Note: the PDK is modified. The flow below ran on ASAP7 with modified .lib files, in which the cells' delays, pin capacitances and power were randomly rescaled. The results are therefore not those of the original ASAP7. The other PDK files (.lef, .gds, wire RC) are unchanged.

--- config.mk ---
export PLATFORM = asap7
export DESIGN_NAME = div_unit
export DESIGN_NICKNAME = d
export VERILOG_FILES = /design/src/rtl/div_unit.sv
export SDC_FILE = /design/constraint.sdc
export NUM_CORES = 1
export LEC_CHECK = 0
export BC_NLDM_LIB_FILES = /design/modified/asap7sc7p5t_AO_RVT_FF_nldm_211120.lib /design/modified/asap7sc7p5t_INVBUF_RVT_FF_nldm_220122.lib /design/modified/asap7sc7p5t_OA_RVT_FF_nldm_211120.lib /design/modified/asap7sc7p5t_SIMPLE_RVT_FF_nldm_211120.lib /design/modified/asap7sc7p5t_SEQ_RVT_FF_nldm_220123.lib
export BUFFER_PORTS_ARGS = -buffer_cell BUFx4_ASAP7_75t_R
export CAP_MARGIN = 20
export CELL_PAD_IN_SITES_DETAIL_PLACEMENT = 1
export CELL_PAD_IN_SITES_GLOBAL_PLACEMENT = 1
export CORE_ASPECT_RATIO = 1.5
export CORE_MARGIN = 3
export CORE_UTILIZATION = 53
export CORNER = BC
export CTS_CLUSTER_SIZE = 12
export DETAILED_ROUTE_END_ITERATION = 8
export PLACE_DENSITY_LB_ADDON = 0.15
export SLEW_MARGIN = 5
export SYNTH_ARGS = -nofsm -noshare
export SYNTH_HDL_FRONTEND = slang
export SYNTH_SLANG_ARGS = --single-unit
--- constraint.sdc ---
# times in ps, capacitances in fF
create_clock -name clk -period 814 [get_ports clk]
set_clock_uncertainty 10 [all_clocks]
set_input_delay 81.4 -clock clk [delete_from_list [all_inputs] [get_ports clk]]
set_output_delay 81.4 -clock clk [all_outputs]
set_load 2 [all_outputs]
--- src/rtl/div_unit.sv ---
// Multi-cycle radix-2 restoring divider for DIV.W/MOD.W and DIV.WU/MOD.WU.
// One quotient bit per cycle, then a sign-correction cycle; result is {remainder, quotient}.
module div_unit #(
  parameter int DATA_W = 32
) (
  input  logic                  clk,
  input  logic                  rst,
  input  logic                  signed_div_i,
  input  logic [DATA_W-1:0]     opdata1_i,
  input  logic [DATA_W-1:0]     opdata2_i,
  input  logic                  start_i,
  input  logic                  cancel_i,
  output logic [2*DATA_W-1:0]   result_o,
  output logic                  ready_o
);

  typedef enum logic [1:0] {
    ST_FREE,
    ST_BYZERO,
    ST_ON,
    ST_END
  } state_t;

  localparam logic [5:0] ITERS = 6'd32;

  state_t state;
  state_t state_nxt;

  logic [5:0]            cnt;
  logic [2*DATA_W-1:0]   part;
  logic [DATA_W-1:0]     dvsr;
  logic                  sgn;
  logic                  neg_dvnd;
  logic                  neg_dvsr;

  logic [DATA_W:0]       rem_sh;
  logic [DATA_W:0]       rem_diff;
  logic                  take;
  logic [2*DATA_W-1:0]   part_nxt;
  logic [DATA_W-1:0]     quo_fix;
  logic [DATA_W-1:0]     rem_fix;

  function automatic logic [DATA_W-1:0] neg_op(input logic [DATA_W-1:0] v);
    return ~v + {{(DATA_W-1){1'b0}}, 1'b1};
  endfunction

  function automatic logic [DATA_W-1:0] abs_op(input logic [DATA_W-1:0] v, input logic s);
    return (s && v[DATA_W-1]) ? neg_op(v) : v;
  endfunction

  // Shift {rem, quo} left and trial-subtract; a clear borrow bit means rem >= divisor.
  always_comb begin
    rem_sh   = {part[2*DATA_W-1:DATA_W], part[DATA_W-1]};
    rem_diff = rem_sh - {1'b0, dvsr};
    take     = ~rem_diff[DATA_W];
    part_nxt = {(take ? rem_diff[DATA_W-1:0] : rem_sh[DATA_W-1:0]),
                part[DATA_W-2:0], take};
  end

  // Quotient sign follows the operand signs; remainder follows the dividend.
  always_comb begin
    quo_fix = part[DATA_W-1:0];
    rem_fix = part[2*DATA_W-1:DATA_W];
    if (sgn && (neg_dvnd != neg_dvsr)) quo_fix = neg_op(part[DATA_W-1:0]);
    if (sgn && neg_dvnd)               rem_fix = neg_op(part[2*DATA_W-1:DATA_W]);
  end

  always_comb begin
    state_nxt = state;
    case (state)
      ST_FREE: begin
        if (start_i && !cancel_i)
          state_nxt = (opdata2_i == '0) ? ST_BYZERO : ST_ON;
      end
      ST_BYZERO: begin
        state_nxt = cancel_i ? ST_FREE : ST_END;
      end
      ST_ON: begin
        if (cancel_i)           state_nxt = ST_FREE;
        else if (cnt == ITERS)  state_nxt = ST_END;
      end
      ST_END: begin
        if (!start_i) state_nxt = ST_FREE;
      end
      default: state_nxt = ST_FREE;
    endcase
  end

  always_ff @(posedge clk or negedge rst) begin
    if (!rst) begin
      state    <= ST_FREE;
      ready_o  <= 1'b0;
      result_o <= '0;
      cnt      <= '0;
      part     <= '0;
      dvsr     <= '0;
      sgn      <= 1'b0;
      neg_dvnd <= 1'b0;
      neg_dvsr <= 1'b0;
    end else begin
      state <= state_nxt;
      case (state)
        ST_FREE: begin
          ready_o  <= 1'b0;
          result_o <= '0;
          if (state_nxt == ST_ON) begin
            part     <= {{DATA_W{1'b0}}, abs_op(opdata1_i, signed_div_i)};
            dvsr     <= abs_op(opdata2_i, signed_div_i);
            sgn      <= signed_div_i;
            neg_dvnd <= opdata1_i[DATA_W-1];
            neg_dvsr <= opdata2_i[DATA_W-1];
            cnt      <= '0;
          end
        end
        ST_BYZERO: begin
          if (!cancel_i) begin
            result_o <= {opdata1_i, {DATA_W{1'b1}}};
            ready_o  <= 1'b1;
          end
        end
        ST_ON: begin
          if (!cancel_i) begin
            if (cnt != ITERS) begin
              part <= part_nxt;
              cnt  <= cnt + 6'd1;
            end else begin
              result_o <= {rem_fix, quo_fix};
              ready_o  <= 1'b1;
            end
          end
        end
        ST_END: begin
          if (!start_i) begin
            ready_o  <= 1'b0;
            result_o <= '0;
          end
        end
        default: begin
          ready_o  <= 1'b0;
          result_o <= '0;
        end
      endcase
    end
  end

endmodule

--- asap7_excerpts/config.mk ---
# Excerpt of asap7/config.mk
# A value set with ?= is a default, which the design's own settings replace.
export DONT_USE_CELLS          = *x1p*_ASAP7* *xp*_ASAP7*
export DONT_USE_CELLS          += SDF* ICG*
export PLACE_DENSITY ?= 0.60
export MIN_ROUTING_LAYER       ?= M2
export MIN_CLK_ROUTING_LAYER   ?= M4
export MAX_ROUTING_LAYER       ?= M7
--- asap7_excerpts/tech.lef ---
# Excerpt of asap7/lef/asap7_tech_1x_201209.lef
LAYER M1
  TYPE ROUTING ;
  DIRECTION VERTICAL ;
  PITCH 0.036 ;
  WIDTH 0.018 ;
END M1
LAYER M2
  TYPE ROUTING ;
  DIRECTION HORIZONTAL ;
  WIDTH 0.018 ;
  PITCH 0.045 0.036 ;
END M2
LAYER M3
  TYPE ROUTING ;
  DIRECTION VERTICAL ;
  PITCH 0.036 ;
  WIDTH 0.018 ;
END M3
LAYER M4
  TYPE ROUTING ;
  DIRECTION HORIZONTAL ;
  PITCH 0.048 ;
  WIDTH 0.024 ;
END M4
LAYER M5
  TYPE ROUTING ;
  DIRECTION VERTICAL ;
  PITCH 0.048 ;
  WIDTH 0.024 ;
END M5
LAYER M6
  TYPE ROUTING ;
  DIRECTION HORIZONTAL ;
  PITCH 0.064 ;
  WIDTH 0.032 ;
END M6
LAYER M7
  TYPE ROUTING ;
  DIRECTION VERTICAL ;
  PITCH 0.064 ;
  WIDTH 0.032 ;
  TYPE ROUTING ;
  DIRECTION VERTICAL ;
END M7
# Excerpt of asap7/lef/asap7sc7p5t_28_R_1x_220121a.lef
SITE asap7sc7p5t
  CLASS CORE ;
  SIZE 0.054 BY 0.270 ;
END asap7sc7p5t
--- asap7_excerpts/setRC.tcl ---
# Excerpt of asap7/setRC.tcl
# kohm/um and fF/um, for estimates until the routed wires are extracted.
set_layer_rc -layer M2 -resistance 4.62311E-02 -capacitance 1.84542E-01
set_layer_rc -layer M3 -resistance 3.63251E-02 -capacitance 1.53955E-01
set_layer_rc -layer M4 -resistance 2.03083E-02 -capacitance 1.89434E-01
set_layer_rc -layer M5 -resistance 1.93005E-02 -capacitance 1.71593E-01
set_layer_rc -layer M6 -resistance 1.18619E-02 -capacitance 1.76146E-01
set_layer_rc -layer M7 -resistance 1.25311E-02 -capacitance 1.47030E-01
set_wire_rc -signal -resistance 3.23151E-02 -capacitance 1.73323E-01
set_wire_rc -clock -resistance 5.13971E-02 -capacitance 1.44549E-01
--- asap7_excerpts/modified/cells.lib ---
/* Modified .lib (not the original ASAP7 values) */
/* Excerpt of the modified library that the flow read. It holds, for a selection of cell families,
   the type with the most total area after synthesis of run 1. It also covers part of the worst
   setup path after synthesis of run 1. Some of that path's arcs have their delay table, with only
   the index points near the path's slews and loads. Further tables are examples, with their first
   few index points only. All files have the units and conditions of the first. Everything else is
   left out. */
/* /design/modified/asap7sc7p5t_AO_RVT_FF_nldm_211120.lib (modified) */
library (asap7sc7p5t_AO_RVT_FF_nldm_211120) {
  delay_model : table_lookup;
  capacitive_load_unit (1,ff);
  leakage_power_unit : "1pW";
  time_unit : "1ps";
  voltage_unit : "1V";
  input_threshold_pct_fall : 50;
  input_threshold_pct_rise : 50;
  nom_voltage : 0.77;
  output_threshold_pct_fall : 50;
  output_threshold_pct_rise : 50;
  slew_lower_threshold_pct_fall : 10;
  slew_lower_threshold_pct_rise : 10;
  slew_upper_threshold_pct_fall : 90;
  slew_upper_threshold_pct_rise : 90;
  lu_table_template (delay_template_7x7_x1) {
    variable_1 : input_net_transition;
    variable_2 : total_output_net_capacitance;
  }
  cell (AO21x1_ASAP7_75t_R) {
    area : 0.08748;
    leakage_power () {
      value : 95.9577;
    }
    pin (Y) {
      direction : output;
      function : "(A1 * A2) + (B)";
      timing () {
        related_pin : "A1";
        timing_sense : positive_unate;
        timing_type : combinational;
        cell_rise (delay_template_7x7_x1) {
          index_1 ("5, 10, 20");
          index_2 ("0.72, 1.44");
          values ( \
            "8.12163, 9.6199", \
            "8.69992, 10.2006", \
            "9.65738, 11.1855" \
          );
        }
      }
    }
    pin (A1) {
      direction : input;
      capacitance : 0.626208;
    }
    pin (A2) {
      direction : input;
      capacitance : 0.640515;
    }
    pin (B) {
      direction : input;
      capacitance : 0.640808;
    }
  }
}
/* /design/modified/asap7sc7p5t_INVBUF_RVT_FF_nldm_220122.lib (modified) */
library (asap7sc7p5t_INVBUF_RVT_FF_nldm_211120) {
  lu_table_template (delay_template_7x7_x1) {
    variable_1 : input_net_transition;
    variable_2 : total_output_net_capacitance;
  }
  cell (BUFx2_ASAP7_75t_R) {
    area : 0.0729;
    leakage_power () {
      value : 120.03;
    }
    pin (Y) {
      direction : output;
      function : "A";
      timing () {
        related_pin : "A";
        timing_sense : positive_unate;
        timing_type : combinational;
        cell_fall (delay_template_7x7_x1) {
          index_1 ("5, 10, 20, 40");
          index_2 ("5.76, 11.52, 23.04");
          values ( \
            "18.8384, 25.5721, 38.627", \
            "20.4004, 27.1321, 40.2015", \
            "23.4433, 30.134, 43.1962", \
            "28.306, 35.0846, 48.1635" \
          );
        }
      }
    }
    pin (A) {
      direction : input;
      capacitance : 0.715532;
    }
  }
  cell (INVx1_ASAP7_75t_R) {
    area : 0.04374;
    leakage_power () {
      value : 28.7023;
    }
    pin (Y) {
      direction : output;
      function : "!A";
      timing () {
        related_pin : "A";
        timing_sense : negative_unate;
        timing_type : combinational;
        cell_rise (delay_template_7x7_x1) {
          index_1 ("5, 10");
          index_2 ("0.72, 1.44, 2.88");
          values ( \
            "3.34624, 4.6186, 7.11009", \
            "4.2985, 5.70207, 8.18233" \
          );
        }
      }
    }
    pin (A) {
      direction : input;
      capacitance : 0.69739;
    }
  }
}
/* /design/modified/asap7sc7p5t_OA_RVT_FF_nldm_211120.lib (modified) */
library (asap7sc7p5t_OA_RVT_FF_nldm_211120) {
  lu_table_template (delay_template_7x7_x1) {
    variable_1 : input_net_transition;
    variable_2 : total_output_net_capacitance;
  }
  power_lut_template (power_template_7x7_x1) {
    variable_1 : input_transition_time;
    variable_2 : total_output_net_capacitance;
  }
  cell (OA21x2_ASAP7_75t_R) {
    area : 0.10206;
    leakage_power () {
      value : 142.072;
    }
    pin (Y) {
      direction : output;
      function : "(A1 * B) + (A2 * B)";
      timing () {
        related_pin : "A1";
        timing_sense : positive_unate;
        timing_type : combinational;
        cell_rise (delay_template_7x7_x1) {
          index_1 ("5, 10, 20");
          index_2 ("1.44, 2.88");
          values ( \
            "10.7305, 12.4666", \
            "11.7331, 13.4697", \
            "13.6555, 15.3742" \
          );
        }
      }
      internal_power () {
        related_pin : "B";
        when : "(!A1 * A2)";
        rise_power (power_template_7x7_x1) {
          index_1 ("5, 10");
          index_2 ("1.44, 2.88, 5.76");
          values ( \
            "0.245421, 0.256779, 0.269435", \
            "0.238752, 0.249356, 0.262685" \
          );
        }
      }
    }
    pin (A1) {
      direction : input;
      capacitance : 0.674009;
    }
    pin (A2) {
      direction : input;
      capacitance : 0.706854;
    }
    pin (B) {
      direction : input;
      capacitance : 0.69359;
    }
  }
}
/* /design/modified/asap7sc7p5t_SIMPLE_RVT_FF_nldm_211120.lib (modified) */
library (asap7sc7p5t_SIMPLE_RVT_FF_nldm_250407) {
  lu_table_template (delay_template_7x7) {
    variable_1 : input_net_transition;
    variable_2 : total_output_net_capacitance;
  }
  power_lut_template (power_template_7x7) {
    variable_1 : input_transition_time;
    variable_2 : total_output_net_capacitance;
  }
  cell (AND2x2_ASAP7_75t_R) {
    area : 0.08748;
    cell_leakage_power : 69.456;
    leakage_power () {
      value : 69.456;
    }
    pin (Y) {
      direction : output;
      function : "(A * B)";
    }
    pin (A) {
      direction : input;
      capacitance : 0.537251;
    }
    pin (B) {
      direction : input;
      capacitance : 0.54816;
    }
  }
  cell (AND4x1_ASAP7_75t_R) {
    area : 0.10206;
    pin (Y) {
      direction : output;
      function : "(A * B * C * D)";
      timing () {
        related_pin : "D";
        timing_sense : positive_unate;
        timing_type : combinational;
        cell_rise (delay_template_7x7) {
          index_1 ("5, 10");
          index_2 ("1.44, 2.88, 5.76");
          values ( \
            "19.298, 23.1232, 29.7553", \
            "19.7674, 23.5878, 30.2225" \
          );
        }
      }
    }
    pin (A) {
      direction : input;
      capacitance : 0.62471;
    }
    pin (B) {
      direction : input;
      capacitance : 0.583166;
    }
    pin (C) {
      direction : input;
      capacitance : 0.581505;
    }
    pin (D) {
      direction : input;
      capacitance : 0.598553;
    }
  }
  cell (MAJx2_ASAP7_75t_R) {
    area : 0.13122;
    cell_leakage_power : 172.098;
    leakage_power () {
      value : 172.098;
    }
    pin (Y) {
      direction : output;
      function : "(A * B) + (A * C) + (B * C)";
      timing () {
        related_pin : "A";
        timing_sense : positive_unate;
        timing_type : combinational;
        cell_rise (delay_template_7x7) {
          index_1 ("5, 10");
          index_2 ("1.44, 2.88");
          values ( \
            "18.4204, 21.2703", \
            "20.0213, 22.8668" \
          );
        }
      }
    }
    pin (A) {
      direction : input;
      capacitance : 0.752501;
    }
    pin (B) {
      direction : input;
      capacitance : 1.4258;
    }
    pin (C) {
      direction : input;
      capacitance : 1.22785;
    }
  }
  cell (NAND2x1_ASAP7_75t_R) {
    area : 0.08748;
    cell_leakage_power : 61.3392;
    leakage_power () {
      value : 61.3392;
    }
    pin (Y) {
      direction : output;
      function : "(!A) + (!B)";
      timing () {
        related_pin : "A";
        timing_sense : negative_unate;
        timing_type : combinational;
        cell_rise (delay_template_7x7) {
          index_1 ("5, 10");
          index_2 ("0.72, 1.44, 2.88");
          values ( \
            "7.44474, 9.36691, 13.1033", \
            "9.01822, 10.9519, 14.7137" \
          );
        }
      }
    }
    pin (A) {
      direction : input;
      capacitance : 1.11135;
    }
    pin (B) {
      direction : input;
      capacitance : 1.11297;
    }
  }
  cell (NOR2x1_ASAP7_75t_R) {
    area : 0.08748;
    cell_leakage_power : 60.0935;
    leakage_power () {
      value : 60.0935;
    }
    pin (Y) {
      direction : output;
      function : "(!A * !B)";
      timing () {
        related_pin : "B";
        timing_sense : negative_unate;
        timing_type : combinational;
        cell_rise (delay_template_7x7) {
          index_1 ("20, 40");
          index_2 ("0.72, 1.44");
          values ( \
            "6.20075, 8.0937", \
            "7.81143, 10.2719" \
          );
        }
      }
    }
    pin (A) {
      direction : input;
      capacitance : 1.06765;
    }
    pin (B) {
      direction : input;
      capacitance : 1.08211;
    }
  }
  cell (OR3x1_ASAP7_75t_R) {
    area : 0.08748;
    cell_leakage_power : 50.9647;
    leakage_power () {
      value : 50.9647;
    }
    pin (Y) {
      direction : output;
      function : "(A) + (B) + (C)";
    }
    pin (A) {
      direction : input;
      capacitance : 0.738675;
    }
    pin (B) {
      direction : input;
      capacitance : 0.692901;
    }
    pin (C) {
      direction : input;
      capacitance : 0.730283;
    }
  }
  cell (OR4x1_ASAP7_75t_R) {
    area : 0.10206;
    pin (Y) {
      direction : output;
      function : "(A) + (B) + (C) + (D)";
      timing () {
        related_pin : "D";
        timing_sense : positive_unate;
        timing_type : combinational;
        cell_fall (delay_template_7x7) {
          index_1 ("20, 40");
          index_2 ("1.44, 2.88, 5.76");
          values ( \
            "32.8084, 37.8394, 46.3015", \
            "35.4169, 40.5204, 49.0547" \
          );
        }
      }
    }
    pin (A) {
      direction : input;
      capacitance : 0.742331;
    }
    pin (B) {
      direction : input;
      capacitance : 0.693419;
    }
    pin (C) {
      direction : input;
      capacitance : 0.691937;
    }
    pin (D) {
      direction : input;
      capacitance : 0.712401;
    }
  }
  cell (TIEHIx1_ASAP7_75t_R) {
    area : 0.04374;
    cell_leakage_power : 0.908088;
    leakage_power () {
      value : 0.908088;
    }
    pin (H) {
      direction : output;
      function : "1";
    }
  }
  cell (XNOR2x2_ASAP7_75t_R) {
    area : 0.16038;
    cell_leakage_power : 118.861;
    leakage_power () {
      value : 118.861;
    }
    pin (Y) {
      direction : output;
      function : "(A * B) + (!A * !B)";
      timing () {
        related_pin : "B";
        timing_sense : non_unate;
        timing_type : combinational;
        cell_rise (delay_template_7x7) {
          index_1 ("5, 10");
          index_2 ("1.44, 2.88, 5.76");
          values ( \
            "12.9795, 14.4342, 17.0339", \
            "13.9187, 15.369, 17.9718" \
          );
        }
      }
      internal_power () {
        related_pin : "B";
        rise_power (power_template_7x7) {
          index_1 ("5, 10, 20");
          index_2 ("1.44, 2.88, 5.76");
          values ( \
            "1.38376, 1.4056, 1.42413", \
            "1.37054, 1.39107, 1.41074", \
            "1.36253, 1.38347, 1.40332" \
          );
        }
      }
    }
    pin (A) {
      direction : input;
      capacitance : 1.49349;
    }
    pin (B) {
      direction : input;
      capacitance : 1.39979;
    }
  }
}
/* /design/modified/asap7sc7p5t_SEQ_RVT_FF_nldm_220123.lib (modified) */
library (asap7sc7p5t_SEQ_RVT_FF_nldm_220123) {
  lu_table_template (delay_template_7x7) {
    variable_1 : input_net_transition;
    variable_2 : total_output_net_capacitance;
  }
  power_lut_template (passive_power_template_7x1) {
    variable_1 : input_transition_time;
  }
  cell (DFFASRHQNx1_ASAP7_75t_R) {
    area : 0.37908;
    leakage_power () {
      value : 255.499;
    }
    pin (QN) {
      direction : output;
      function : "IQN";
      timing () {
        related_pin : "CLK";
        timing_sense : non_unate;
        timing_type : rising_edge;
        cell_rise (delay_template_7x7) {
          index_1 ("5, 10");
          index_2 ("0.72, 1.44, 2.88");
          values ( \
            "40.6383, 44.5234, 50.9359", \
            "42.3049, 46.2011, 52.6167" \
          );
        }
      }
    }
    pin (CLK) {
      direction : input;
      capacitance : 0.659129;
      internal_power () {
        when : "(!D * !RESETN * !SETN * !QN)";
        rise_power (passive_power_template_7x1) {
          index_1 ("5, 10, 20");
          values ( \
            "0.404745, 0.398889, 0.393216" \
          );
        }
      }
    }
    pin (D) {
      direction : input;
      capacitance : 0.816692;
    }
    pin (RESETN) {
      direction : input;
      capacitance : 1.05181;
    }
    pin (SETN) {
      direction : input;
      capacitance : 1.52544;
    }
    ff (IQN,IQNN) {
      clear : "!SETN";
      clocked_on : "CLK";
      next_state : "!D";
      preset : "!RESETN";
    }
  }
}
Results with the modified .lib:
The excerpt's cells in the synthesized netlist of run 1 --
Instances and area:
- DFFASRHQNx1 | count 172, total area 65.202 um^2
- XNOR2x2 | count 144, total area 23.095 um^2
- OA21x2 | count 114, total area 11.635 um^2
- AO21x1 | count 132, total area 11.547 um^2
- AND2x2 | count 77, total area 6.736 um^2
- INVx1 | count 138, total area 6.036 um^2
- NAND2x1 | count 60, total area 5.249 um^2
- BUFx2 | count 71, total area 5.176 um^2
- OR3x1 | count 56, total area 4.899 um^2
- NOR2x1 | count 23, total area 2.012 um^2
- MAJx2 | count 15, total area 1.968 um^2
- AND4x1 | count 18, total area 1.837 um^2
- OR4x1 | count 12, total area 1.225 um^2
- TIEHIx1 | count 1, total area 0.044 um^2
- types not in the excerpt (25) | count 382, total area 46.787 um^2
- all cells | count 1415, total area 193.447 um^2

Worst setup path after synthesis of run 1, arc by arc --
No wires, ideal clock.
Start of the path: path kind input -> register, arrival at the input port 81.4 ps
Arc by arc:
- OR5x1 | arc E to Y, edges fall to fall, input slew 0.0 ps, load 3.18 fF, arc delay 42.7 ps
- OR4x1 | arc D to Y, edges fall to fall, input slew 25.7 ps, load 3.99 fF, arc delay 41.9 ps
- OR4x1 | arc A to Y, edges fall to fall, input slew 27.8 ps, load 0.72 fF, arc delay 29.3 ps
- BUFx2 | arc A to Y, edges fall to fall, input slew 10.8 ps, load 6.60 fF, arc delay 21.6 ps
- OR4x1 | arc C to Y, edges fall to fall, input slew 18.7 ps, load 4.34 fF, arc delay 41.8 ps
- NOR2x1 | arc B to Y, edges fall to rise, input slew 29.5 ps, load 0.60 fF, arc delay 6.6 ps
- AND4x1 | arc D to Y, edges rise to rise, input slew 8.6 ps, load 2.99 fF, arc delay 23.7 ps
- OR2x2 | arc A to Y, edges rise to rise, input slew 18.7 ps, load 1.65 fF, arc delay 20.1 ps
- BUFx6f | arc A to Y, edges rise to rise, input slew 9.4 ps, load 7.28 fF, arc delay 14.6 ps
- OR4x2 | arc D to Y, edges rise to rise, input slew 10.3 ps, load 3.05 fF, arc delay 18.2 ps
- OR3x2 | arc C to Y, edges rise to rise, input slew 13.5 ps, load 1.98 fF, arc delay 17.0 ps
- XNOR2x2 | arc B to Y, edges rise to rise, input slew 9.9 ps, load 0.55 fF, arc delay 13.0 ps
- AND2x2 | arc B to Y, edges rise to rise, input slew 4.1 ps, load 0.82 fF, arc delay 10.4 ps
End of the path: data arrival time 382.3 ps, required time 788.0 ps, setup slack 405.7 ps

Results with the modified .lib:
==> results of run 1 <==
-- layer usage --
layer  vias to the layer above  track usage
M5                           0       0.0224
M7                           -            0
M1                        5291            -
M3                         674        0.204
M4                         104       0.0260
M6                           0            0
M2                        8045        0.167
-- kinds of logic (layout without fill, tap and decap cells) --
family / count (synthesis) / in the layout / synth area share
AND/OR/NAND/NOR: 361 / 361 / 0.171
XOR/XNOR: 178 / 178 / 0.148
adder cells (fa/ha/maj): 16 / 16 / 0.0112
buffers and inverters: 215 / 307 / 0.0610
AO/OA/AOI/OAI: 472 / 472 / 0.272
flip-flops: 172 / 172 / 0.337
other: 1 / 172 / 0.000226
-- critical path, delay by kind of cell --
kind                   cells  cell delay (ps)
XOR/XNOR                   1               13
buffers and inverters      1               18
AND/OR/NAND/NOR           10              369
-- flip-flops by register name, summed over array words and instances (netlist names) --
name	cells
result_o	64
dvsr	32
part	64
neg_dvnd	1
ready_o	1
sgn	1
state	2
neg_dvsr	1
cnt	6
-- power breakdown --
| group | switching (W) | internal (W) | total (W) |
|---|---|---|---|
| Sequential | 0.000169 | 0.000556 | 0.000724 |
| Clock | 0.000165 | 0.000292 | 0.000457 |
| Combinational | 0.000639 | 0.000888 | 0.00153 |
-- cell type report --
| class | count | area (um^2) |
|---|---|---|
| fill | 2679 | 136 |
| multi-input combinational | 1027 | 116 |
| sequential | 172 | 65.2 |
| timing repair buffer | 139 | 14.7 |
| tie | 172 | 7.52 |
| inverter | 138 | 6.04 |
| clock buffer | 17 | 5.31 |
| tap | 170 | 4.96 |
| clock inverter | 13 | 0.904 |
-- worst max-delay path by stage --
stage,from,to,cells after the start
2_1_floorplan,opdata2_i[4],cnt[5],13
3_3_place_gp,opdata2_i[3],dvsr[31],12
3_5_place_dp,opdata2_i[3],dvsr[31],12
4_1_cts,opdata2_i[3],dvsr[31],12
5_1_grt,opdata2_i[3],dvsr[31],12
6_report,opdata2_i[3],cnt[5],12
-- synthesized netlist by cell type (23+ instances only) --
master	n
DFFASRHQNx1_ASAP7_75t_R	172
XNOR2x2_ASAP7_75t_R	144
INVx1_ASAP7_75t_R	138
AO21x1_ASAP7_75t_R	132
OA21x2_ASAP7_75t_R	114
AND2x2_ASAP7_75t_R	77
BUFx2_ASAP7_75t_R	71
NAND2x1_ASAP7_75t_R	60
OR3x1_ASAP7_75t_R	56
AND3x1_ASAP7_75t_R	55
OAI21x1_ASAP7_75t_R	49
AO221x1_ASAP7_75t_R	41
OR2x2_ASAP7_75t_R	38
AOI21x1_ASAP7_75t_R	36
OA211x2_ASAP7_75t_R	34
XOR2x2_ASAP7_75t_R	34
NOR2x1_ASAP7_75t_R	23
-- stage by stage --
stage	instance area [um^2]	worst slack, ps	total power [W]	instances	utilization
floorplan	201	406	0.00201	1586	-
detailed placement	215	289	0.00226	1818	0.602
global placement	214	254	0.00223	1816	0.600
global route	221	337	0.00279	1848	0.619
finish	221	338	0.00271	1848	0.619
CTS	221	350	0.00272	1848	0.619
==> flow_results.org, run 1 <==
** Floorplan
- Core area :: 357 um^2
- Number of placement rows :: 85
- Chip width :: 21.6 um
- Initial core utilization :: 0.542
- Area of the die :: 635 um^2
- For this design the top-level I/O count stands at 134.
- Die H :: 29.4 um

** Critical path
- Setup slack, reg-to-reg :: between 300 and 400 ps
- The number of cells on the worst reg-to-reg path is 12.
- Traced cell by cell, the critical path runs through BUFx4 > OR5x1 > OR4x1 > OR4x1 > OR4x1 > NOR2x1 > AND4x1 > OR2x2 > OR4x2 > OR3x2 > XNOR2x2 > AND2x2.
- Data on the critical path is required at its endpoint by 847 ps.
- Worst setup EP type :: flip-flop
- The critical path is of the in2reg type.
- In this run the worst path has a maximum fanout of 55.
- In this run the critical register-to-register path is launched from part[31].
- Maximum single-stage delay on the critical path :: 72 ps
- Worst Setup Start Kind :: primary input
- Data on the critical path arrives at its endpoint at 509 ps.
- Among all stages on the critical path, the largest delay is contributed by OR2x2_ASAP7_75t_R.
- The endpoint identified for the worst register-to-register timing path is part[57].
- Most frequent cell on the critical path :: OR4x1_ASAP7_75t_R

** Clock tree
- The clock tree synthesis step divided the H-tree into 4 levels.
- In this run the post-CTS setup repair buffer count came out at 0.
- Clock Root Buffer :: BUFx8_ASAP7_75t_R
- In this run, post-CTS hold repair placed 0 buffers.
- Sink count of the clock tree :: 172
- TritonCTS built the clock tree.
- The later pin in the worst-skew pair is clocked with a latency of 65 ps.
- Once the clock tree was built, the resizer swapped 0 gates to a different size.
- The longest clock path from root to sink contains 2 buffers.
- TritonCTS created 17 clock buffers.
- Clock-pin slew was measured on the worst setup and hold paths at between 10 and 15 ps.

** Routing
- Count of antenna-violating nets left after detailed routing :: 0
- For this run, the detailed router's first-pass iteration total came to 4.
- Via count normalized by instance count :: 7.64
- Top layer reached by signal wires :: M5
- Vias post-DR :: 14100
- The detailed router finished its first iteration with 346 violations.
- Total length of routed M3 wires :: between 2000 and 3000 um
- After detailed routing, the number of remaining DRC violations is 0.
- WL M2 :: approximately 1500 um
- Summed over all nets, wire length on M4 after detailed routing comes to 416 um.
- After detailed routing, the total wire length is 4680 um.
- After detailed routing, the average wire length per cell comes to 2.53 um.

** Power and ir drop
- Maximum resistive drop on vdd :: 5.68 mV
- For this design the static power due to leakage is around 130 nW.
- Pwr dens :: 12300 nW/um^2

** STA
- Headroom to the max-slew limit :: 0.364
- Final hold analysis gives a worst-case slack of 17.1 ps.
- Tcrit/Tclk final :: 0.585
- Final count of hold timing violations :: 0
- Setup violations remaining at the end of the flow were counted as 0.
- Worst Tran Pin Value :: 204 ps
- Based on the critical path, the design can be clocked at up to 2.10 GHz.
- Time the final worst path needs with I/O delays and setup :: 476 ps
- The count of final max-slew check failures was 0.
- Final-layout setup total negative slack :: 0 ps
- Setup repair after global routing left no endpoint under its margin.

** Global routing
- The total overflow left after global routing is 0.
- The via count of the first global-routing pass was 13400.
- For this run, the total global-route usage over all layers was measured as 0.0877.
- Largest net degree at the start of global routing :: 86
- The first global-routing pass estimated 7170 um of wire.

** Cells and area
- Of the cells placed in the final design, the portion with a size suffix greater than 1 is 0.380.
- The area growth from synthesis to layout is 14.3%.
- The repair_antennas step left the layout with diodes totalling 0.
- In the layout the commonest cells are DFFASRHQNx1_ASAP7_75t_R, TIEHIx1_ASAP7_75t_R, XNOR2x2_ASAP7_75t_R.
- At the end of the flow, the number of nets in the layout was roughly 1700.

** Yosys
- The synthesized netlist contains 39 unique library cells.
- Largest area contributor in the netlist :: DFFASRHQNx1_ASAP7_75t_R
- In this run the mean area of a mapped cell was 0.137 um^2.
- Counting flops and latches in the post-synthesis netlist gives 172.
- Summing every instance area after synthesis gives 193 um^2.
- Counting flops with an async set or reset pin after synthesis yields a share of 1.00.
- Of the post-synthesis cell area, the dominant cell type holds 0.337.
- Dominant cells by area after synthesis :: DFFASRHQNx1_ASAP7_75t_R, XNOR2x2_ASAP7_75t_R, OA21x2_ASAP7_75t_R
- Top flip-flop cell by instance count after synthesis :: DFFASRHQNx1_ASAP7_75t_R
- Of the synthesized area, sequential elements account for 0.337.
- Synthesis produced 1415 cells.
- Count of yosys warnings during synthesis :: 1

** Place
- Placed wire-length estimate after detailed placement :: 3690 um
- At the end of routability-driven placement, the weighted congestion stood at 0.576.
- The count of buffers added on input and output ports is 133.

** Worst hold path
- Kind of path behind the tightest hold check :: in2async

** Outcome
- Status :: finished, final reports clean

** Run
- Max cap viols :: 0
Note: power is estimated with default switching activity, not from simulation.
==> run 2, diff against run 1 <==
- CORE_UTILIZATION: 53 -> 49
- clock period: 814 -> 470 ps (I/O delays scaled with it)
Results with the modified .lib:
==> flow_results.org, run 2 (synthesis results as in run 1) <==
** Outcome
- The flow ran to the end, and the final reports show no timing, DRC or antenna violations.

** Worst hold path
- The path class of the tightest hold or removal check is in2reg.

** Power and ir drop
- Maximum resistive drop on vdd :: 9.85 mV (+73%)
- The net switching power of the design came to 0.00170 W (+75%).
- The fraction of power consumed by combinational cells is 0.563 (about the same).
- The sequential share of power is 0.265 (-0.002).
- Clock network fraction of design power :: 0.172 (+0.003)
- The leakage power summed over all cells was 139 nW (+3.6%).
- The ratio of total power to cell area is 20800 nW/um^2 (+70%).
- The switching power as a share of total power is 0.360 (+0.00109).
- The total internal power is 0.00302 W (+74%).

** STA
- Setup repair after global routing left no endpoint under its margin.
- The worst-case headroom to the max-slew limit came to 0.456 (+0.0919).
- Counting I/O delays and the setup requirement, the final critical path takes just under 400 ps.
- Max Clock Freq :: 2.56 GHz
- Final setup slack of the worst path :: 79.5 ps (-258 ps)
- Of the available clock period, the critical path in the final layout requires 0.831.
- The final count of negative-setup-slack endpoints is 0 (unchanged).
- Final number of max-transition violations :: 0 (unchanged)
- Final-layout setup total negative slack :: 0 ps (unchanged)
- The worst-margin pin slew was 174 ps (-29.4 ps).
- The final hold violation count came to 0 (unchanged).

** Floorplan
- The starting density of the core is 0.499 (-0.0434).
- The height of the chip is 30.3 um (+3.2%).
- The core footprint is 388 um^2 (+8.7%).
- The I/O pin total came to 134 (unchanged).
- The area of the die came to 674 um^2 (+6.2%).
- Chip width :: 22.2 um (+2.9%)
- Number of placement rows :: 89 (+4.7%)

** Routing
- Via count normalized by instance count :: 7.38 (-3.4%)
- The total DRC errors in the routed layout is 0 (unchanged).
- The wire length the detailed router placed on M2 was 1630 um (+7.3%).
- Vias post-DR :: 14300 (+1.1%)
- First-pass detailed-route iteration total :: 6 (+2)
- Routed wire length on M4 :: 377 um (-9.4%)
- The M3 wire length is 2670 um (+2.8%).
- Drt first-iter violations :: 321 (-7.2%)
- Drt wl/cell :: 2.50 um (-1.2%)
- Count of antenna-violating nets left after detailed routing :: 0 (unchanged)
- The final wirelength was 4840 um (+3.4%).

** Clock tree
- H-Tree Level Count :: 4 (unchanged)
- TritonCTS built the clock tree.
- The post-CTS setup-driven buffer insertion count is 0 (unchanged).
- Buffer levels on the longest clock path :: 2 (unchanged)
- Register clock-pin slew on the reported worst setup and hold paths :: 13 ps (+2 ps)
- The CTS buffer count came to 17 (unchanged).
- Clock Root Buffer :: BUFx8_ASAP7_75t_R
- Sink count of the clock tree :: 172 (unchanged)
- Worst-skew pair later-pin latency :: 66 ps (about the same)

** Cells and area
- Final net count :: 1814 (+4.4%)
- Final std cell area, no fill :: 227 um^2 (+2.8%)
- Non-Filler Instances :: 1934 (+4.7%)
- Layout Utilization :: 0.585 (-0.0338)
- The share of post-route cells with drive strength above 1 was 0.407 (+0.0270).
- From synthesis to final layout, the design area changed by 17.4%.
- Highest-count cells in the layout ignoring fill and taps :: DFFASRHQNx1_ASAP7_75t_R, TIEHIx1_ASAP7_75t_R, XNOR2x2_ASAP7_75t_R
- The number of inserted diodes was 0 (unchanged).
- Leading registers by flop count :: part (64), result_o (64), dvsr (32)

** Critical path
- STA classifies the critical path endpoint as a flip-flop.
- Setup slack, reg-to-reg :: 80 ps (-314 ps)
- In this run the worst setup path terminates at part[57].
- STA classifies the critical path startpoint as a flip-flop.
- Worst Path Required :: 507 ps (-341 ps)
- Startpoint of the most critical setup path :: part[31]
- Endpoint of the worst-slack reg-to-reg timing path :: part[57]
- Crit Path Class :: reg2reg
- The maximum fanout encountered on the critical timing path is 34 (-38%).
- Critical register-to-register path startpoint :: part[31]
- Worst Reg-to-Reg Cells :: 12 (unchanged)
- Arrival time at the worst endpoint :: 427 ps (-82 ps)

** Place
- The count of input and output buffers was 133 (unchanged).
- Setup Slack @ Placement :: 48.3 ps (-241 ps)
- Placed cell areas :: 215 um^2 (+0.31%)
- GPL Wtd Cong :: 0.576 (about the same)
- Placed wire-length estimate after detailed placement :: 3820 um (+3.3%)
- The instance count after placement with tap cells included was 1835 (+0.94%).

** Global routing
- The total global routing track utilization is 0.0858 (-0.00186).
- The global-route congestion overflow total is 0 (unchanged).
- The first-pass GRT wire length is 7470 um (+4.1%).
- The via count of the first global-routing pass came to 13700 (+2.5%).
- Largest net degree at the start of global routing :: 69 (-20%)

** Run
- The max-cap violation count is 0 (unchanged).
run 2: changes by cell type in the layout (fill, tap and decap cells not counted):
cell,delta
BUFx2_ASAP7_75t_R,+68
BUFx3_ASAP7_75t_R,+9
INVx2_ASAP7_75t_R,-4
INVx5_ASAP7_75t_R,+4
BUFx16f_ASAP7_75t_R,-2
BUFx6f_ASAP7_75t_R,+2
CKINVDCx6p67_ASAP7_75t_R,+1
INVx1_ASAP7_75t_R,+1
INVx4_ASAP7_75t_R,-1
run 2: critical path, cell delays in order (launching register included):
cell and delay [ps]:
DFFASRHQNx1_ASAP7_75t_R 59, NAND2x1_ASAP7_75t_R 19, FAx1_ASAP7_75t_R 27, MAJx2_ASAP7_75t_R 33
OA211x2_ASAP7_75t_R 17, OR3x1_ASAP7_75t_R 25, AO21x1_ASAP7_75t_R 15, AO21x1_ASAP7_75t_R 16
OAI21x1_ASAP7_75t_R 18, OR2x2_ASAP7_75t_R 67, AND3x1_ASAP7_75t_R 27, XNOR2x2_ASAP7_75t_R 13
AO22x1_ASAP7_75t_R 10
run 2: area by class of cell:
class / instances / area (um^2)
multi-input combinational: 1027 / 116
sequential: 172 / 65.2
inverter: 138 / 6.04
tap: 178 / 5.19
tie: 172 / 7.52
fill: 2786 / 161
clock inverter: 14 / 1.39
clock buffer: 17 / 5.31
timing repair buffer: 216 / 20.1
run 2: power by group through the flow:
| stage | clock network, W | logic (W) | registers [W] |
|---|---|---|---|
| after floorplan | 0 | 0.00228 | 0.00121 |
| after CTS | 0.000819 | 0.00267 | 0.00125 |
| final | 0.000814 | 0.00266 | 0.00125 |
| after global placement | 0 | 0.00262 | 0.00126 |
| after global routing | 0.000835 | 0.00276 | 0.00127 |
| after detailed placement | 0 | 0.00265 | 0.00127 |
run 2: timing repair:
item | 4_1_cts | 5_1_grt
hold buffers | 68 | 0
endpoints found under the hold margin | 99 | 0
resized for setup | 0 | 0
run 2: routing by layer:
metal,global-route usage,part of all wire,vias to the layer above
M4,0.0215,0.078,93
M5,0.0232,0.034,0
M1,-,-,5446
M2,0.168,0.34,8141
M3,0.198,0.55,594
M7,0,0,-
M6,0,0,0
run 2: worst min path at each step:
stage                    to  depth (start not counted)  slack (ps)     startpoint
6_report           dvsr[20]                          5           3  opdata2_i[20]
2_1_floorplan        cnt[0]                          0          18            rst
3_5_place_dp   result_o[15]                          1          30   result_o[15]
3_3_place_gp   result_o[25]                          1          30   result_o[25]
5_1_grt            neg_dvnd                          3           1  opdata1_i[31]
4_1_cts                 sgn                          3         0.3   signed_div_i
run 2: through the flow:
stage | total power (W) | hold slack [ps]
3_5_place_dp | 0.00391 | 29.8
5_1_grt | 0.00487 | 1.49
4_1_cts | 0.00474 | 0.256
6_report | 0.00473 | 3.27
3_3_place_gp | 0.00389 | 29.6
2_1_floorplan | 0.00349 | 18.4
==> run 3, diff against run 2 <==
- clock period: 470 -> 360 ps (I/O delays scaled with it)
Results with the modified .lib:
==> flow_results.org, run 3 (synthesis results as in run 1) <==
** Outcome
- Status :: finished, final reports clean

** Clock tree
- Buffer levels on the longest clock path :: 2 (unchanged)
- Number of clock buffers inserted by TritonCTS :: 17 (unchanged)
- The clock input transition at the sequential cells of the worst setup and hold paths was 13 ps (about the same).
- The number of instances resized during post-cts repair came to 0 (unchanged).
- The count of clock tree sinks is 172 (unchanged).
- Worst-skew pair later-pin latency :: 66 ps (about the same)
- TritonCTS built the clock tree.
- The number of H-tree branching levels was 4 (unchanged).
- Clock Root Buffer :: BUFx8_ASAP7_75t_R

** Critical path
- Worst Reg-to-Reg Cells :: 13 (+1)
- The worst setup path is captured at a flip-flop.
- Most frequent cell on the critical path :: AO21x1_ASAP7_75t_R
- Total buffers and inverters traversed by the critical path :: 1 (+1)
- The worst register-to-register path ends at part[59].
- On the critical path, the stage with the largest delay is an instance of DFFASRHQNx1_ASAP7_75t_R.
- Cell family with most CP delay :: simple AND/OR/NAND/NOR gates
- The data required time at the worst endpoint came to 396 ps (-111 ps).
- Crit Path Class :: reg2reg
- Worst Setup Start Kind :: flip-flop
- The critical path data arrival time came to 381 ps (-46 ps).
- The maximum fanout encountered on the critical timing path was 8 (-76%).
- In this run the critical register-to-register path is launched from part[31].
- Maximum single-stage delay on the critical path :: 59 ps (-9 ps)
- The slack of the worst reg-to-reg path came to 15 ps (-64 ps).
- The signal on the critical path passes through NAND2x1 > FAx1 > MAJx2 > OA211x2 > OR3x1 > AO21x1 > AO21x1 > OA21x2 > OR2x2 > BUFx3 > AND2x2 > XNOR2x2 > AO22x1.

** Place
- GPL Wtd Cong :: 0.574 (-0.42%)
- Placed wire-length estimate after detailed placement :: 3880 um (+1.6%)
- The instance count after placement with tap cells included is 1868 (+1.8%).
- Number of port buffers :: 133 (unchanged)

** Routing
- The total DRC errors in the routed layout was 0 (unchanged).
- The detailed-route wire length per cell came to 2.50 um (-0.28%).
- Count of antenna-violating nets left after detailed routing :: 0 (unchanged)
- The first-pass iteration count of the detailed router is 4 (-2).
- Vias post-DR :: 14900 (+4.7%)
- Via count normalized by instance count :: 7.32 (-0.77%)
- The final wirelength is 5090 um (+5.2%).
- The first-iteration detailed-routing DRC count was 258 (-20%).

** STA
- Setup violations, final :: 0 (unchanged)
- Worst Tran Pin Value :: 225 ps (+50.8 ps)
- The time the final worst path needs with I/O delays and setup is 345 ps (-45.5 ps).
- Max Clock Freq :: 2.90 GHz (+13%)
- The count of final max-slew check failures was 0 (unchanged).
- Headroom to the max-slew limit :: 0.297 (-0.159)
- Final count of hold timing violations :: 0 (unchanged)
- Tcrit/Tclk final :: 0.958 (+0.127)
- Worst Hold Margin :: 0.162 ps (-3.11 ps)
- Setup repair after global routing left no endpoint under its margin.

** Cells and area
- Layout-stage area growth over the synthesis result :: 21.8%
- Non-Filler Instances :: 2040 (+5.5%)
- Final net count :: 1919 (+5.8%)
- The largest registers in the layout are part (64), result_o (64), dvsr (32).
- In the layout the commonest cells are DFFASRHQNx1_ASAP7_75t_R, TIEHIx1_ASAP7_75t_R, XNOR2x2_ASAP7_75t_R.
- The number of inserted diodes is 0 (unchanged).
- Layout Utilization :: 0.607 (+0.0218)
- The fill cell instance count of the final layout was 2863 (+2.8%).
- The register area was 65.2 um^2 (unchanged).
- Fraction of layout cells with a size suffix above 1 :: 0.441 (+0.0343)
- Total area of multi-input combinational cells :: 116 um^2 (unchanged)

** Global routing
- The total global routing track utilization is 0.0899 (+0.00413).
- The first-pass GRT wire length was 7760 um (+3.9%).
- The global-route congestion overflow total came to 0 (unchanged).
- The maximum number of pins on one net before global-route repair was 75 (+8.7%).
- The via count of the first global-routing pass was 14500 (+5.8%).

** Power and ir drop
- The sum of internal, switching and leakage power is 0.00629 W (+33%).
- The peak supply drop came to 12.2 mV (+24%).
- Leakage component of the power :: 149 nW (+7.2%)
- The ratio of total power to cell area came to 26700 nW/um^2 (+28%).

** Floorplan
- The area of the die is 674 um^2 (unchanged).
- The core footprint is 388 um^2 (unchanged).
- The I/O pin total was 134 (unchanged).
- Number of placement rows :: 89 (unchanged)
- Chip width :: 22.2 um (unchanged)
- Initial core utilization :: 0.499 (unchanged)
- Die H :: 30.3 um (unchanged)

** Run
- Max cap viols :: 0 (unchanged)

** Worst hold path
- The tightest min-delay check is of the in2async type.
-- run 3: cell count changes in the layout (fill, tap and decap cells not counted), sizes merged --
cell     delta
BUF       +105
CKINVDC     -1
INV         +2
-- run 3: stage by stage --
step | setup TNS, ps | setup slack (ps) | area [um^2]
CTS | 0 | 14.2 | 236
global placement | -6.42 | -6.42 | 219
detailed placement | -8.58 | -8.58 | 219
global route | 0 | 5.52 | 236
finish | 0 | 15.0 | 236
floorplan | 0 | 1.11 | 201
-- run 3: worst register-to-register path, delay by kind of cell (launching register included) --
family | cells | stage delay [ps]
AND/OR/NAND/NOR | 4 | 89
AO/OA/AOI/OAI | 5 | 73
adder cells (fa/ha/maj) | 2 | 59
flip-flops | 1 | 59
buffers and inverters | 1 | 24
XOR/XNOR | 1 | 12
-- run 3: power by group --
part	internal [W]	switching (W)
clock network	0.000670	0.000393
registers	0.00126	0.000355
logic	0.00211	0.00151
-- run 3: routing by layer --
layer	track usage	routed length, um
M7	0	0
M2	0.167	1610
M6	0	3
M4	0.0241	425
M3	0.211	2840
M5	0.0278	208
-- run 3: worst max-delay path by stage --
stage	start	to	slack (ps)	depth (start not counted)
after floorplan	opdata2_i[4]	cnt[5]	1	13
after global routing	part[31]	part[59]	6	13
final	part[31]	part[59]	15	13
after global placement	opdata1_i[0]	part[31]	-6	11
after CTS	part[31]	part[53]	14	13
after detailed placement	opdata1_i[0]	part[31]	-9	11
-- run 3: cell type report --
type / count / share of cell area
multi-input cells: 1027 / 0.494
flip-flops and latches: 172 / 0.277
repair buffers: 321 / 0.122
tie cells: 172 / 0.0319
inverters: 138 / 0.0256
clock buffers: 17 / 0.0225
well taps: 178 / 0.0220
clock inverters: 15 / 0.00507
-- run 3: what timing repair did --
item                      4_1_cts  5_1_grt
hold buffers                  140        0
setup buffers                   0        0
hold endpoints to repair      146        0
